**config.mk**
```make
export PLATFORM = asap7
export DESIGN_NAME = fsm_menu_multi
export DESIGN_NICKNAME = d
export VERILOG_FILES = /design/src/rtl/fsm_menu_multi.sv
export SDC_FILE = /design/constraint.sdc
export NUM_CORES = 1
export LEC_CHECK = 0
export BUFFER_PORTS_ARGS = -buffer_cell BUFx2_ASAP7_75t_R
export CAP_MARGIN = 30
export CORE_MARGIN = 1
export CORE_UTILIZATION = 45
export CORNER = TC
export DETAILED_ROUTE_END_ITERATION = 12
export GPL_TIMING_DRIVEN = 0
export SLEW_MARGIN = 40
export SYNTH_ARGS = -nofsm -noshare
export SYNTH_HDL_FRONTEND = slang
export SYNTH_SLANG_ARGS = --single-unit
```
**constraint.sdc**
```tcl
# times in ps, capacitances in fF
create_clock -name clk -period 860 [get_ports clk]
set_input_delay 86 -clock clk [delete_from_list [all_inputs] [get_ports clk]]
set_output_delay 86 -clock clk [all_outputs]
set_load 5 [all_outputs]
```
**src/rtl/fsm_menu_multi.sv**
```systemverilog
// fsm_menu_multi: keypad-driven room/sensor menu that builds a 2-byte request frame and
// handshakes it with a local UART and an external TX engine, with timeout/retry, a back
// key and periodic auto-refresh of the selected sensor.
// Ports: clk/rst (sync, active-high); key_valid/key_col/key_back keypad events;
//   tx_done_pulse/ext_tx_done_pulse engine completions; tx_start/tx_byte1/tx_byte2 frame out;
//   sel_sala/sel_sensor current selection; menu_state FSM code; err_timeout abort pulse.
module fsm_menu_multi #(
  parameter int CLK_FREQ    = 25_000_000,
  parameter int N_SALAS     = 4,
  parameter int N_SENSORES  = 4,
  parameter int HOLDOFF_CYC = CLK_FREQ / 2,
  parameter int TIMEOUT_CYC = CLK_FREQ / 10,
  parameter int MAX_RETRY   = 3,
  parameter int AUTO_CYC    = CLK_FREQ / 2
) (
  input  logic       clk,
  input  logic       rst,
  input  logic       key_valid,
  input  logic [3:0] key_col,
  input  logic       key_back,
  input  logic       tx_done_pulse,
  input  logic       ext_tx_done_pulse,
  output logic       tx_start,
  output logic [7:0] tx_byte1,
  output logic [7:0] tx_byte2,
  output logic [3:0] sel_sala,
  output logic [3:0] sel_sensor,
  output logic [2:0] menu_state,
  output logic       err_timeout
);

  localparam logic [2:0] S_SALA    = 3'd0;
  localparam logic [2:0] S_SENSOR  = 3'd1;
  localparam logic [2:0] S_SEND    = 3'd2;
  localparam logic [2:0] S_WAIT    = 3'd3;
  localparam logic [2:0] S_MONITOR = 3'd4;

  localparam int HW = $clog2(HOLDOFF_CYC + 1);
  localparam int TW = $clog2(TIMEOUT_CYC + 1);
  localparam int AW = $clog2(AUTO_CYC + 1);
  localparam int RW = $clog2(MAX_RETRY + 1);

  localparam logic [4:0] N_SALA5 = 5'(N_SALAS);
  localparam logic [4:0] N_SENS5 = 5'(N_SENSORES);

  logic [2:0]    state;
  logic [2:0]    state_nxt;
  logic [HW-1:0] holdoff_cnt;
  logic [TW-1:0] to_cnt;
  logic [AW-1:0] auto_cnt;
  logic [RW-1:0] retry_cnt;
  logic          done_flag;
  logic          ext_done_flag;
  logic          origin_sensor;
  logic [7:0]    seq;
  logic [7:0]    byte1_q;
  logic [7:0]    byte2_q;

  logic in_range;
  logic key_acc;
  logic both_done;
  logic to_hit;
  logic auto_hit;
  logic retry_ok;
  logic abort;

  // Key decode. A simultaneous back press always discards the key, and only
  // the three menu states take keys at all.
  always_comb begin
    in_range  = (state == S_SALA) ? ({1'b0, key_col} < N_SALA5)
                                  : ({1'b0, key_col} < N_SENS5);
    key_acc   = key_valid && !key_back && (holdoff_cnt == '0) && in_range &&
                ((state == S_SALA) || (state == S_SENSOR) || (state == S_MONITOR));
    // A pulse arriving this cycle counts immediately, not only once it is sticky.
    both_done = (done_flag | tx_done_pulse) & (ext_done_flag | ext_tx_done_pulse);
    to_hit    = (to_cnt == TW'(TIMEOUT_CYC - 1));
    auto_hit  = (auto_cnt == AW'(AUTO_CYC - 1));
    retry_ok  = (retry_cnt < RW'(MAX_RETRY));
    abort     = (state == S_WAIT) && !both_done && to_hit && !retry_ok;
  end

  // State register
  always_ff @(posedge clk) begin
    if (rst) state <= S_SALA;
    else     state <= state_nxt;
  end

  // Next-state logic
  always_comb begin
    state_nxt = state;
    case (state)
      S_SALA:    if (key_acc) state_nxt = S_SEND;
      S_SENSOR: begin
        if (key_back)     state_nxt = S_SALA;
        else if (key_acc) state_nxt = S_SEND;
      end
      S_SEND:    state_nxt = S_WAIT;
      S_WAIT: begin
        if (both_done)   state_nxt = origin_sensor ? S_MONITOR : S_SENSOR;
        else if (to_hit) state_nxt = retry_ok ? S_SEND : S_SALA;
      end
      S_MONITOR: begin
        if (key_back)               state_nxt = S_SENSOR;
        else if (key_acc || auto_hit) state_nxt = S_SEND;
      end
      default:   state_nxt = S_SALA;
    endcase
  end

  // Outputs. The frame is driven live from the selection during SEND and
  // held from the captured copy afterwards.
  always_comb begin
    tx_start   = (state == S_SEND);
    tx_byte1   = (state == S_SEND) ? {sel_sensor, sel_sala} : byte1_q;
    tx_byte2   = (state == S_SEND) ? seq : byte2_q;
    menu_state = state;
  end

  // Datapath: selection, counters, handshake flags
  always_ff @(posedge clk) begin
    if (rst) begin
      holdoff_cnt   <= '0;
      to_cnt        <= '0;
      auto_cnt      <= '0;
      retry_cnt     <= '0;
      done_flag     <= 1'b0;
      ext_done_flag <= 1'b0;
      origin_sensor <= 1'b0;
      seq           <= 8'd0;
      byte1_q       <= 8'd0;
      byte2_q       <= 8'd0;
      sel_sala      <= 4'd0;
      sel_sensor    <= 4'd0;
      err_timeout   <= 1'b0;
    end else begin
      err_timeout <= abort;

      if (key_acc)                  holdoff_cnt <= HW'(HOLDOFF_CYC);
      else if (holdoff_cnt != '0)   holdoff_cnt <= holdoff_cnt - 1'b1;

      case (state)
        S_SALA: if (key_acc) begin
          sel_sala      <= key_col + 4'd1;
          sel_sensor    <= 4'd0;
          origin_sensor <= 1'b0;
        end
        S_SENSOR: begin
          if (key_back) sel_sala <= 4'd0;
          else if (key_acc) begin
            sel_sensor    <= key_col + 4'd1;
            origin_sensor <= 1'b1;
          end
        end
        S_SEND: begin
          seq           <= seq + 8'd1;
          byte1_q       <= {sel_sensor, sel_sala};
          byte2_q       <= seq;
          done_flag     <= 1'b0;
          ext_done_flag <= 1'b0;
          to_cnt        <= '0;
        end
        S_WAIT: begin
          done_flag     <= done_flag | tx_done_pulse;
          ext_done_flag <= ext_done_flag | ext_tx_done_pulse;
          to_cnt        <= to_cnt + 1'b1;
          if (both_done) retry_cnt <= '0;
          else if (to_hit) begin
            if (retry_ok) retry_cnt <= retry_cnt + 1'b1;
            else begin
              retry_cnt  <= '0;
              sel_sala   <= 4'd0;
              sel_sensor <= 4'd0;
            end
          end
        end
        S_MONITOR: begin
          if (key_back) sel_sensor <= 4'd0;
          else if (key_acc) begin
            sel_sensor    <= key_col + 4'd1;
            origin_sensor <= 1'b1;
          end
        end
        default: ;
      endcase

      // Refresh timer runs only while the FSM stays in MONITOR.
      if ((state == S_MONITOR) && (state_nxt == S_MONITOR)) auto_cnt <= auto_cnt + 1'b1;
      else                                                   auto_cnt <= '0;
    end
  end

endmodule

```
---- After elaboration in Yosys (flattened, before gate mapping) ----
Cells that the tools add are included.
word-level totals
  word-level logic and storage cells ...... 106
  flip-flop bits (word level) ............. 111
  output and inout bits ................... 29
  input bits .............................. 10
cells by class
  eq/ne operators ......................... 15
  muxes and demuxes ....................... 34
  $add $sub $neg .......................... 6
  bitwise operators ....................... 4
  reduce and logical (&&, ||, !) cells .... 30
  $lt $le $gt $ge ......................... 2
operators with widths
  operator                 number
  $mux W24                 2
  $pmux W22 S2             1
  $mux W4                  9
  $add A24 B1 Y24 const B  1
  $eq A24 B24 Y1 const B   1
  $logic_not A24 Y1        1
  $reduce_bool A24 Y1      1
  $sub A24 B1 Y24 const B  1
  $add A22 B1 Y22 const B  1
  $eq A22 B22 Y1 const B   1
  $mux W3                  7
  $mux W8                  2
  $pmux W4 S4              1
  $pmux W3 S5              1
  $ne A2 B2 Y1 const B     7
  $pmux W4 S3              1
  $reduce_and A6 Y1        2
  $add A8 B1 Y8 const B    1
  $logic_and A1 B1 Y1      8
  $mux W2                  4
  $reduce_bool A2 Y1       4
  $eq A3 B2 Y1 const B     2
  $eq A3 B3 Y1 const B     2
  $pmux W1 S2              3
  18 further kinds         27

---- Longest topological paths before layout ----
Gate-level depths: netlist of run 1.
  word-level depth ........................ 13
  depth in mapped cells ................... 8
  gate-level depth less buffers ........... 6

---- Worst setup path before layout of run 1 ----
Ideal clock, no wire load.
  path type ............................... reg2reg
  start point ............................. reg auto_cnt[0]
  end point ............................... reg auto_cnt[23]
  clock period less this slack ............ 365.4 ps
  required time ........................... 842.7 ps
  stages on the path, launching flop included .. 9
  path slack .............................. 494.6 ps
  path buffers ............................ 2
  arrival time ............................ 348.1 ps
  setup time .............................. 17.3 ps
  path through ............................ DFFHQNx1 OR5x1 OR5x1 BUFx3 OR4x1 BUFx6f OR3x1 XOR2x2 AND2x2
on the way
  word-level cells in the longest chain between the ends .. 9
  elaborated cells on any way between the ends .. 10
  classes of those cells .................. 1 x add/sub; 2 x eq/ne; 3 x mux; 1 x bitwise; 3 x reduce/logical
RTL lines
  item                        line  RTL
  start, declared             50    logic [AW-1:0] auto_cnt;
  start signal, assigned      187   if ((state == S_MONITOR) && (state_nxt == S_MONITOR)) auto_cnt <= auto_cnt + 1'b1;
  $eq A24 B24 Y1              77    auto_hit = (auto_cnt == AW'(AUTO_CYC - 1));
  $logic_or A1 B1 Y1          104   else if (key_acc || auto_hit) state_nxt = S_SEND;
  $mux W3                     104
  $mux W3                     103   if (key_back) state_nxt = S_SENSOR;
  $pmux W3 S5                 91    case (state)
  $eq A3 B3 Y1                187
  $logic_and A1 B1 Y1         187
  $not A1 Y1 (no line)        n/a
  $reduce_or A2 Y1 (no line)  n/a
Parallel ways exist; a longest one is shown, timed or not.
A chain may end at the register's enable or synchronous reset.

---- Final worst setup path of run 1 ----
  start point ............................. reg state[2], in the netlist menu_state[2]
  end point ............................... out tx_byte1[6]
on the way
  word-level cells in the longest chain between the ends .. 2
RTL lines
  item                    line  RTL
  start, declared         46    logic [2:0] state;
  start signal, assigned  85    else state <= state_nxt;
  $eq A3 B2 Y1            114   tx_byte1 = (state == S_SEND) ? {sel_sensor, sel_sala} : byte1_q;
  $mux W8                 114
  end, declared           24    output logic [7:0] tx_byte1,
No other way between the ends.

==> results of run 1 <==
[per-stage QoR]
step / util, % / setup WS (ps) / cell area (µm²)
final: 49.77 / 416.1 / 87.47
after CTS: 49.77 / 412.7 / 87.47
after global routing: 49.77 / 400.3 / 87.47
after detailed placement: 48.76 / 476.2 / 85.70
after global placement: 48.76 / 480.1 / 85.70
after floorplan: - / 494.6 / 80.15
[state kept, by name, indices dropped and copies added, names as in the netlist]
signal and count:
sel_sensor 4, auto_cnt 24, byte1_q 8, byte2_q 8
sel_sala 4, menu_state 3, seq 8, retry_cnt 2
holdoff_cnt 24, done_flag 1, err_timeout 1, to_cnt 22
origin_sensor 1, ext_done_flag 1
[synthesized netlist by cell type (all sizes together)]
library cell / number
BUF: 30
INV: 50
OAI21: 16
OA22: 1
NOR3: 2
OR5: 11
AO21: 24
XOR2: 11
AND5: 4
NAND2: 44
AOI221: 1
AND4: 22
OR3: 35
AO22: 2
DFFHQN: 111
XNOR2: 13
AO32: 1
NAND3: 1
AND3: 44
NOR2: 22
OR4: 23
AND2: 55
OA21: 34
OA211: 7
OR2: 14
AOI211: 6
AO33: 1
AOI21: 32
[cell families after synthesis]
group / count (synthesis) / synth area share (%)
DFF: 111 / 40.39
xor gates and xnor gates: 24 / 4.803
and+or+nand+nor: 277 / 31.87
AOI/OAI and AO/OA: 125 / 17.35
buffers and inverters: 80 / 5.585
[cell type report]
class / count / area (µm²)
Fill cell: 930 / 88.28
Multi-Input combinational cell: 426 / 43.30
Sequential cell: 111 / 32.37
Tap cell: 98 / 2.858
Timing Repair Buffer: 37 / 2.697
Buffer: 30 / 2.289
Inverter: 50 / 2.187
Clock buffer: 12 / 1.312
Clock inverter: 4 / 0.4520
[worst max-delay path, cell delays in order (launching register included)]
cell,delay [ps]
DFFHQNx1,71
INVx1,36
OR3x1,38
BUFx2,37
BUFx2,42
OA21x2,32
BUFx2,28
[metal layers]
metal	GRT usage [%]	up-vias	routed length (µm)
M3	16.05	191	716
M1	-	2235	-
M4	1.755	36	87
M2	18.21	2999	632
M5	2.516	0	40
M7	0	-	0
M6	0	0	0
[power by group]
group          internal [mW]  switching, mW
Combinational         0.0791         0.0726
Sequential             0.180         0.0145
Clock                 0.0305         0.0541
[worst max-delay path by stage]
stage | startpoint | endpoint | cells past startpoint
after floorplan | auto_cnt[0]$_SDFF_PP0_ | auto_cnt[23]$_SDFF_PP0_ | 8
after global placement | auto_cnt[0]$_SDFF_PP0_ | auto_cnt[23]$_SDFF_PP0_ | 8
after detailed placement | auto_cnt[0]$_SDFF_PP0_ | auto_cnt[23]$_SDFF_PP0_ | 8
after CTS | menu_state[2]$_SDFF_PP0_ | tx_byte2[3] | 6
after global routing | menu_state[2]$_SDFF_PP0_ | tx_byte1[7] | 6
final | menu_state[2]$_SDFF_PP0_ | tx_byte1[6] | 6
==> qor.txt, run 1 <==
RR Endpoint: to_cnt[17]$_SDFFE_PP0P_
final hold slack: 41.71 ps
leading cell type in the layout, fill and taps excluded: DFFHQNx1
top-level port count: 39
non-filler instance count after layout: 768
Synth top area share: 40.39%
# hold bufs at CTS: 0
RSZ-0062 raised after global routing: no
clock latency on the worst-skew pair: 70 ps
Setup violations, final: 0
CTS tree: built
clock tree root driver cell: BUFx4
H-Tree Level Count: 3
largest net degree at the start of global routing: 19
post-synthesis cell area: 80.15 µm²
die extent in x: 15.35 µm
minimum clock period: 443.9 ps
Seq/Total Area, Yosys: 40.39%
Max-Cap Viols: 0
CP Data Required Time: 774 ps
die height: 15.35 µm
PostCTS Resize Cnt: 0
placed cells: 752
Area growth, synth to finish: 9.133%
dominant cell type by area after synthesis: DFFHQNx1
library cells used by synthesis: 30
Final Max Slew Viols: 0
leakage dissipation: 84.09 nW
worst setup path class: register to output port
post-route DRC violation count: 0
crit start category: register
Nets: 675
PnR Total Power: 0.4306 mW
ANT cells: 0
WHS Path Cells: 3
largest cells by area after synthesis: DFFHQNx1, AND2x2, AND3x1, NAND2x1, AOI21x1
Slew @ Worst Pin: 93.93 ps
CTS Buffer Depth: 2
Initial Util: 45.60%
Port Buffers: 37
Routed Antenna Nets: 0
first-pass GRT wire length: 2417 µm
commonest non-fill, non-tap cells in the layout: DFFHQNx1, BUFx2, AND2x2
via/cell ratio: 7.111
remaining global-route overflow: 0
setup TNS: 0 ps
Placer Congestion: 0.5372
crit-path max FO: 10
vias in the first global route: 5183
Final HPWL DP: 1074 µm
clk sinks: 111
Fin. Hold Viols: 0
share of layout cells above drive strength 1: 32.69%
Iteration-0 DRC Markers: 96
Worst R2R Path Depth: 7
warning count from the yosys run: 1
Min-Delay Path Class: input pin to register
Mapped Cells: 617
CTS buffer count: 9
clk slew on worst S/H paths: 34 ps
reg2reg setup slack: 473 ps
syn_area_per_cell: 0.1299 µm²
Seq cells post-synth: 111
Max Fclk: 2253 MHz
Total Routing Usage GR: 7.923%
crit end category: output port
Die ar.: 235.5 µm²
Hold Path Origin: key_col[0]
Power Dens Cells: 4923 mW/mm²
vias: 5461
outcome: completed
RR Startpoint: to_cnt[0]$_SDFFE_PP0P_
clk_skew: 6.254 ps
Critical Path AT: 358 ps
per-cell routed wire length: 1.923 µm
cell row count: 49
final WL: 1477 µm
Tcrit/Tclk final: 51.62%
Max-slew headroom: 70.65%
syn_nets: 627
Post-CTS Setup Repair Bufs: 0
worst-case hold path end point: sel_sensor[0]$_SDFFE_PP0P_
core box area: 175.7 µm²
DR pass1 iterations: 4
VDD IR max: 1.774 mV
Note: power is estimated with default switching activity, not from simulation.
==> run 2, diff against run 1 <==
Clock period 860 ps to 440 ps, I/O delays scaled along.
==> run 2 against run 1 <==
Sequential power is 96% higher. Global-route usage about the same. Critical path depth unchanged. Via count about the same. Worst setup slack got worse by 380 ps. Combinational power is 95% higher. Total power grew 96%. Wire length grew 0.34%. Die area unchanged. Critical path type unchanged. Critical endpoint is now tx_byte2[3]. Largest cell class unchanged. Largest power group unchanged.
==> qor.txt, run 2 (same netlist as run 1, synthesis figures left out) <==
outcome: completed
ANT cells: 0
clock tree root driver cell: BUFx4
Min-Delay Path Class: input pin to register
worst setup path class: register to output port
core box area: 175.7 µm²
Port Buffers: 37
clk_skew: 6.096 ps
share of layout cells above drive strength 1: 32.79%
leading cell type in the layout, fill and taps excluded: DFFHQNx1
PostCTS Resize Cnt: 0
vias in the first global route: 5188
cell row count: 49
# hold bufs at CTS: 1
WHS Path Cells: 4
via/cell ratio: 7.099
Die ar.: 235.5 µm²
per-cell routed wire length: 1.927 µm
Max-Cap Viols: 0
VDD IR max: 3.465 mV
RSZ-0062 raised after global routing: no
final WL: 1482 µm
crit end category: output port
M4 WL: 87 µm
Regs by FF count: auto_cnt (24), holdoff_cnt (24), to_cnt (22)
CP Data Required Time: 396 ps
Post-CTS Setup Repair Bufs: 0
Max-slew headroom: 70.32%
final std cell area, no fill: 87.54 µm²
remaining global-route overflow: 0
clk sinks: 111
post-route DRC violation count: 0
clock latency on the worst-skew pair: 70 ps
Critical Path AT: 359 ps
top-level port count: 39
H-Tree Level Count: 3
Setup WS post-layout: 37.50 ps
leakage dissipation: 84.16 nW
die height: 15.35 µm
DR pass1 iterations: 4
Final Max Slew Viols: 0
PnR Total Power: 0.8420 mW
first-pass GRT wire length: 2420 µm
M2 wire length: 637 µm
Iteration-0 DRC Markers: 95
largest net degree at the start of global routing: 19
dpl ws: 56.17 ps
CTS Buffer Depth: 2
Initial Util: 45.60%
Final Core Density: 49.81%
Worst R2R Path Depth: 7
Slew @ Worst Pin: 94.97 ps
dpl cell area: 85.70 µm²
minimum clock period: 402.5 ps
clk slew on worst S/H paths: 34 ps
CTS buffer count: 9
setup TNS: 0 ps
CTS tree: built
vias: 5459
Power Dens Cells: 9619 mW/mm²
Nets: 676
crit-path max FO: 10
Fin. Hold Viols: 0
die extent in x: 15.35 µm
Final HPWL DP: 1074 µm
Max Fclk: 2484 MHz
Routed Antenna Nets: 0
Total Routing Usage GR: 7.929%
commonest non-fill, non-tap cells in the layout: DFFHQNx1, BUFx2, AND2x2
M3 routed WL: 717 µm
Tcrit/Tclk final: 91.48%
Area growth, synth to finish: 9.224%
Placer Congestion: 0.5372
Setup violations, final: 0
crit start category: register
-- run 2: cell types whose count changed in the layout (fill, tap and decap cells not counted) --
cell   delta
BUFx2     +1
-- run 2: worst paths after layout --
| path | startpoint | endpoint | slack [ps] |
|---|---|---|---|
| max | menu_state[2]$_SDFF_PP0_ | tx_byte2[3] | 38 |
| min | ext_tx_done_pulse | ext_done_flag$_SDFFE_PP0P_ | 9 |
| max reg2reg | to_cnt[0]$_SDFFE_PP0P_ | to_cnt[17]$_SDFFE_PP0P_ | 52 |
| min reg2reg | ext_done_flag$_SDFFE_PP0P_ | ext_done_flag$_SDFFE_PP0P_ | 52 |
-- run 2: power breakdown --
part           internal [mW]  switching [mW]
Sequential             0.351          0.0283
Clock                 0.0595           0.106
Combinational          0.155           0.142
Total                  0.566           0.276
-- run 2: per-stage QoR --
stage               cells  hold WS (ps)
global placement      752         51.47
finish                769         8.734
global route          769         5.722
floorplan             617         50.33
CTS                   769         6.004
detailed placement    752         52.21
-- run 2: layout make-up --
class                   count  area, µm²
well taps                  98      2.858
plain buffers              30      2.289
flip-flops and latches    111      32.37
clock inverters             4     0.4520
fillers                   931      88.21
repair buffers             38      2.770
multi-input cells         426      43.30
clock buffers              12      1.312
inverters                  50      2.187
-- run 2: critical path, cell delays in order (launching register included) --
cell and delay (ps):
DFFHQNx1 71, INVx1 36, OR3x1 38, BUFx2 37
BUFx2 49, AOI21x1 22, BUFx2 32
-- run 2: metal layers --
layer  GRT usage, %  up-vias  part of all wire, %
M4            1.738       36                  5.9
M3            16.08      191                   48
M5            2.516        0                  2.7
M7                0        -                    0
M2            18.23     2995                   43
M6                0        0                    0
M1                -     2237                    -
==> run 3, diff against run 2 <==
Settings changed: CORE_ASPECT_RATIO from default to 1.2, CORE_MARGIN 1 to default.
==> run 3 against run 2 <==
Sequential power is essentially flat. Clock power shrank 5%. Non-clock buffer count stayed put. Combinational power about the same. Fmax is 0.96% lower. Worst hold slack worse by 0.92 ps. Global-route usage about the same. Critical path depth did not move. Final cell count grew 1.0%. Via count grew 0.46%. Largest power group unchanged. Highest routed layer unchanged.
==> qor.txt, run 3 (same netlist as run 1, synthesis figures left out) <==
setup TNS: 0 ps
Regs by FF count: auto_cnt (24), holdoff_cnt (24), to_cnt (22)
Initial Util: 46.10%
Final Max Slew Viols: 0
clk slew on worst S/H paths: 34 ps
slowest cell on the critical path: DFFHQNx1
Port Buffers: 37
vias in the first global route: 5263
final WL: 1498 µm
clk_skew: 6.117 ps
Final HPWL DP: 1091 µm
crit-path cells: INVx1, OR3x1, BUFx2, BUFx2, OA21x2, BUFx2
commonest non-fill, non-tap cells in the layout: DFFHQNx1, BUFx2, AND2x2
Hold Path Origin: tx_done_pulse
final hold slack: 7.814 ps
M2 wire length: 628 µm
worst setup path class: register to output port
via/cell ratio: 7.058
CP delay by family, top: buffers and inverters
remaining global-route overflow: 0
Area growth, synth to finish: 9.333%
crit end category: output port
die extent in x: 14.18 µm
Setup violations, final: 0
worst path buffer plus inverter count: 4
Max-slew headroom: 70.90%
first-pass GRT wire length: 2447 µm
Worst R2R Path Depth: 8
post-route DRC violation count: 0
H-Tree Level Count: 3
Fin. Hold Viols: 0
ANT cells: 0
vias: 5484
largest net degree at the start of global routing: 20
clock latency on the worst-skew pair: 69 ps
Top cell by count, worst path: BUFx2
RR Startpoint: auto_cnt[0]$_SDFF_PP0_
crit start category: register
die height: 16.62 µm
Routed Antenna Nets: 0
core box area: 173.9 µm²
clock tree root driver cell: BUFx4
DR pass1 iterations: 4
CTS Buffer Depth: 2
Critical Path AT: 362 ps
VDD IR max: 2.945 mV
share of layout cells above drive strength 1: 32.79%
Power Dens Cells: 9512 mW/mm²
Nets: 676
leading cell type in the layout, fill and taps excluded: DFFHQNx1
M4 WL: 82 µm
clk sinks: 111
CP Data Required Time: 396 ps
worst-case hold path end point: done_flag$_SDFFE_PP0P_
Max-Cap Viols: 0
Tcrit/Tclk final: 92.36%
cell row count: 53
RSZ-0062 raised after global routing: no
Min-Delay Path Class: input pin to register
Slew @ Worst Pin: 93.13 ps
outcome: completed
Max Fclk: 2461 MHz
crit-path max FO: 10
Die ar.: 235.7 µm²
Placer Congestion: 0.5554
per-cell routed wire length: 1.928 µm
WHS Path Cells: 4
Total Routing Usage GR: 7.951%
Post-CTS Setup Repair Bufs: 0
top-level port count: 39
RR Endpoint: auto_cnt[23]$_SDFF_PP0_
Iteration-0 DRC Markers: 131
minimum clock period: 406.4 ps
Slowest Stage Delay on Critical Path: 71 ps
leakage dissipation: 83.93 nW
reg2reg setup slack: 56 ps
M3 routed WL: 750 µm
CTS tree: built
CTS buffer count: 9
==> run 3: cell types whose count changed in the layout (fill, tap and decap cells not counted), sizes merged <==
cell / delta
BUF: -3
INV: +3
==> run 3: area by class of cell <==
class,count,area (µm²)
clock buffers,9,0.9185
well taps,106,3.091
multi-input cells,426,43.30
inverters,50,2.187
flip-flops and latches,111,32.37
repair buffers,38,2.770
fillers,939,86.24
clock inverters,7,0.6998
plain buffers,30,2.289
==> run 3: how the worst max path moves through the flow <==
stage	cells past startpoint	to	startpoint	slack (ps)
after floorplan	8	auto_cnt[23]$_SDFF_PP0_	auto_cnt[0]$_SDFF_PP0_	75
after global placement	8	auto_cnt[23]$_SDFF_PP0_	auto_cnt[0]$_SDFF_PP0_	60
after detailed placement	8	auto_cnt[23]$_SDFF_PP0_	auto_cnt[0]$_SDFF_PP0_	58
after CTS	6	tx_byte2[0]	menu_state[2]$_SDFF_PP0_	31
after global routing	6	tx_byte2[0]	menu_state[2]$_SDFF_PP0_	14
final	6	tx_byte1[0]	menu_state[2]$_SDFF_PP0_	34
==> run 3: report_power, final <==
part / internal [mW] / switching [mW] / total, mW / leakage (nW)
Clock: 0.0473 / 0.109 / 0.157 / 1.94
Combinational: 0.155 / 0.143 / 0.298 / 57.6
Sequential: 0.351 / 0.0279 / 0.379 / 24.4
==> run 3: metrics by stage <==
step / area, µm² / cells / power [mW] / utilization [%] / setup slack, ps
4_1_cts: 87.63 / 777 / 0.8373 / 50.40 / 30.93
3_5_place_dp: 85.93 / 760 / 0.6893 / 49.43 / 58.24
5_1_grt: 87.63 / 777 / 0.8592 / 50.40 / 13.81
6_report: 87.63 / 777 / 0.8335 / 50.40 / 33.61
3_3_place_gp: 85.93 / 760 / 0.6864 / 49.43 / 59.96
2_1_floorplan: 80.15 / 617 / 0.6583 / - / 74.61
==> run 3: timing repair <==
| item | 4_1_cts | 5_1_grt |
|---|---|---|
| endpoints found under the hold margin | 1 | 0 |
| hold buffers | 1 | 0 |
| endpoints found under the setup margin | 0 | 0 |
| resized for setup | 0 | 0 |
==> run 3: tightest hold or removal path: cells and delay by family <==
kind / cells / cell delay (ps)
buffers and inverters: 2 / 24
AOI/OAI and AO/OA: 1 / 9
and+or+nand+nor: 1 / 17
==> run 3: metal layers <==
layer,part of all wire [%],GRT usage (%),up-vias
M7,0,0,-
M6,0,0,0
M5,2.5,2.516,0
M4,5.5,1.616,29
M3,50,16.22,194
M2,42,18.31,3024
M1,-,-,2237
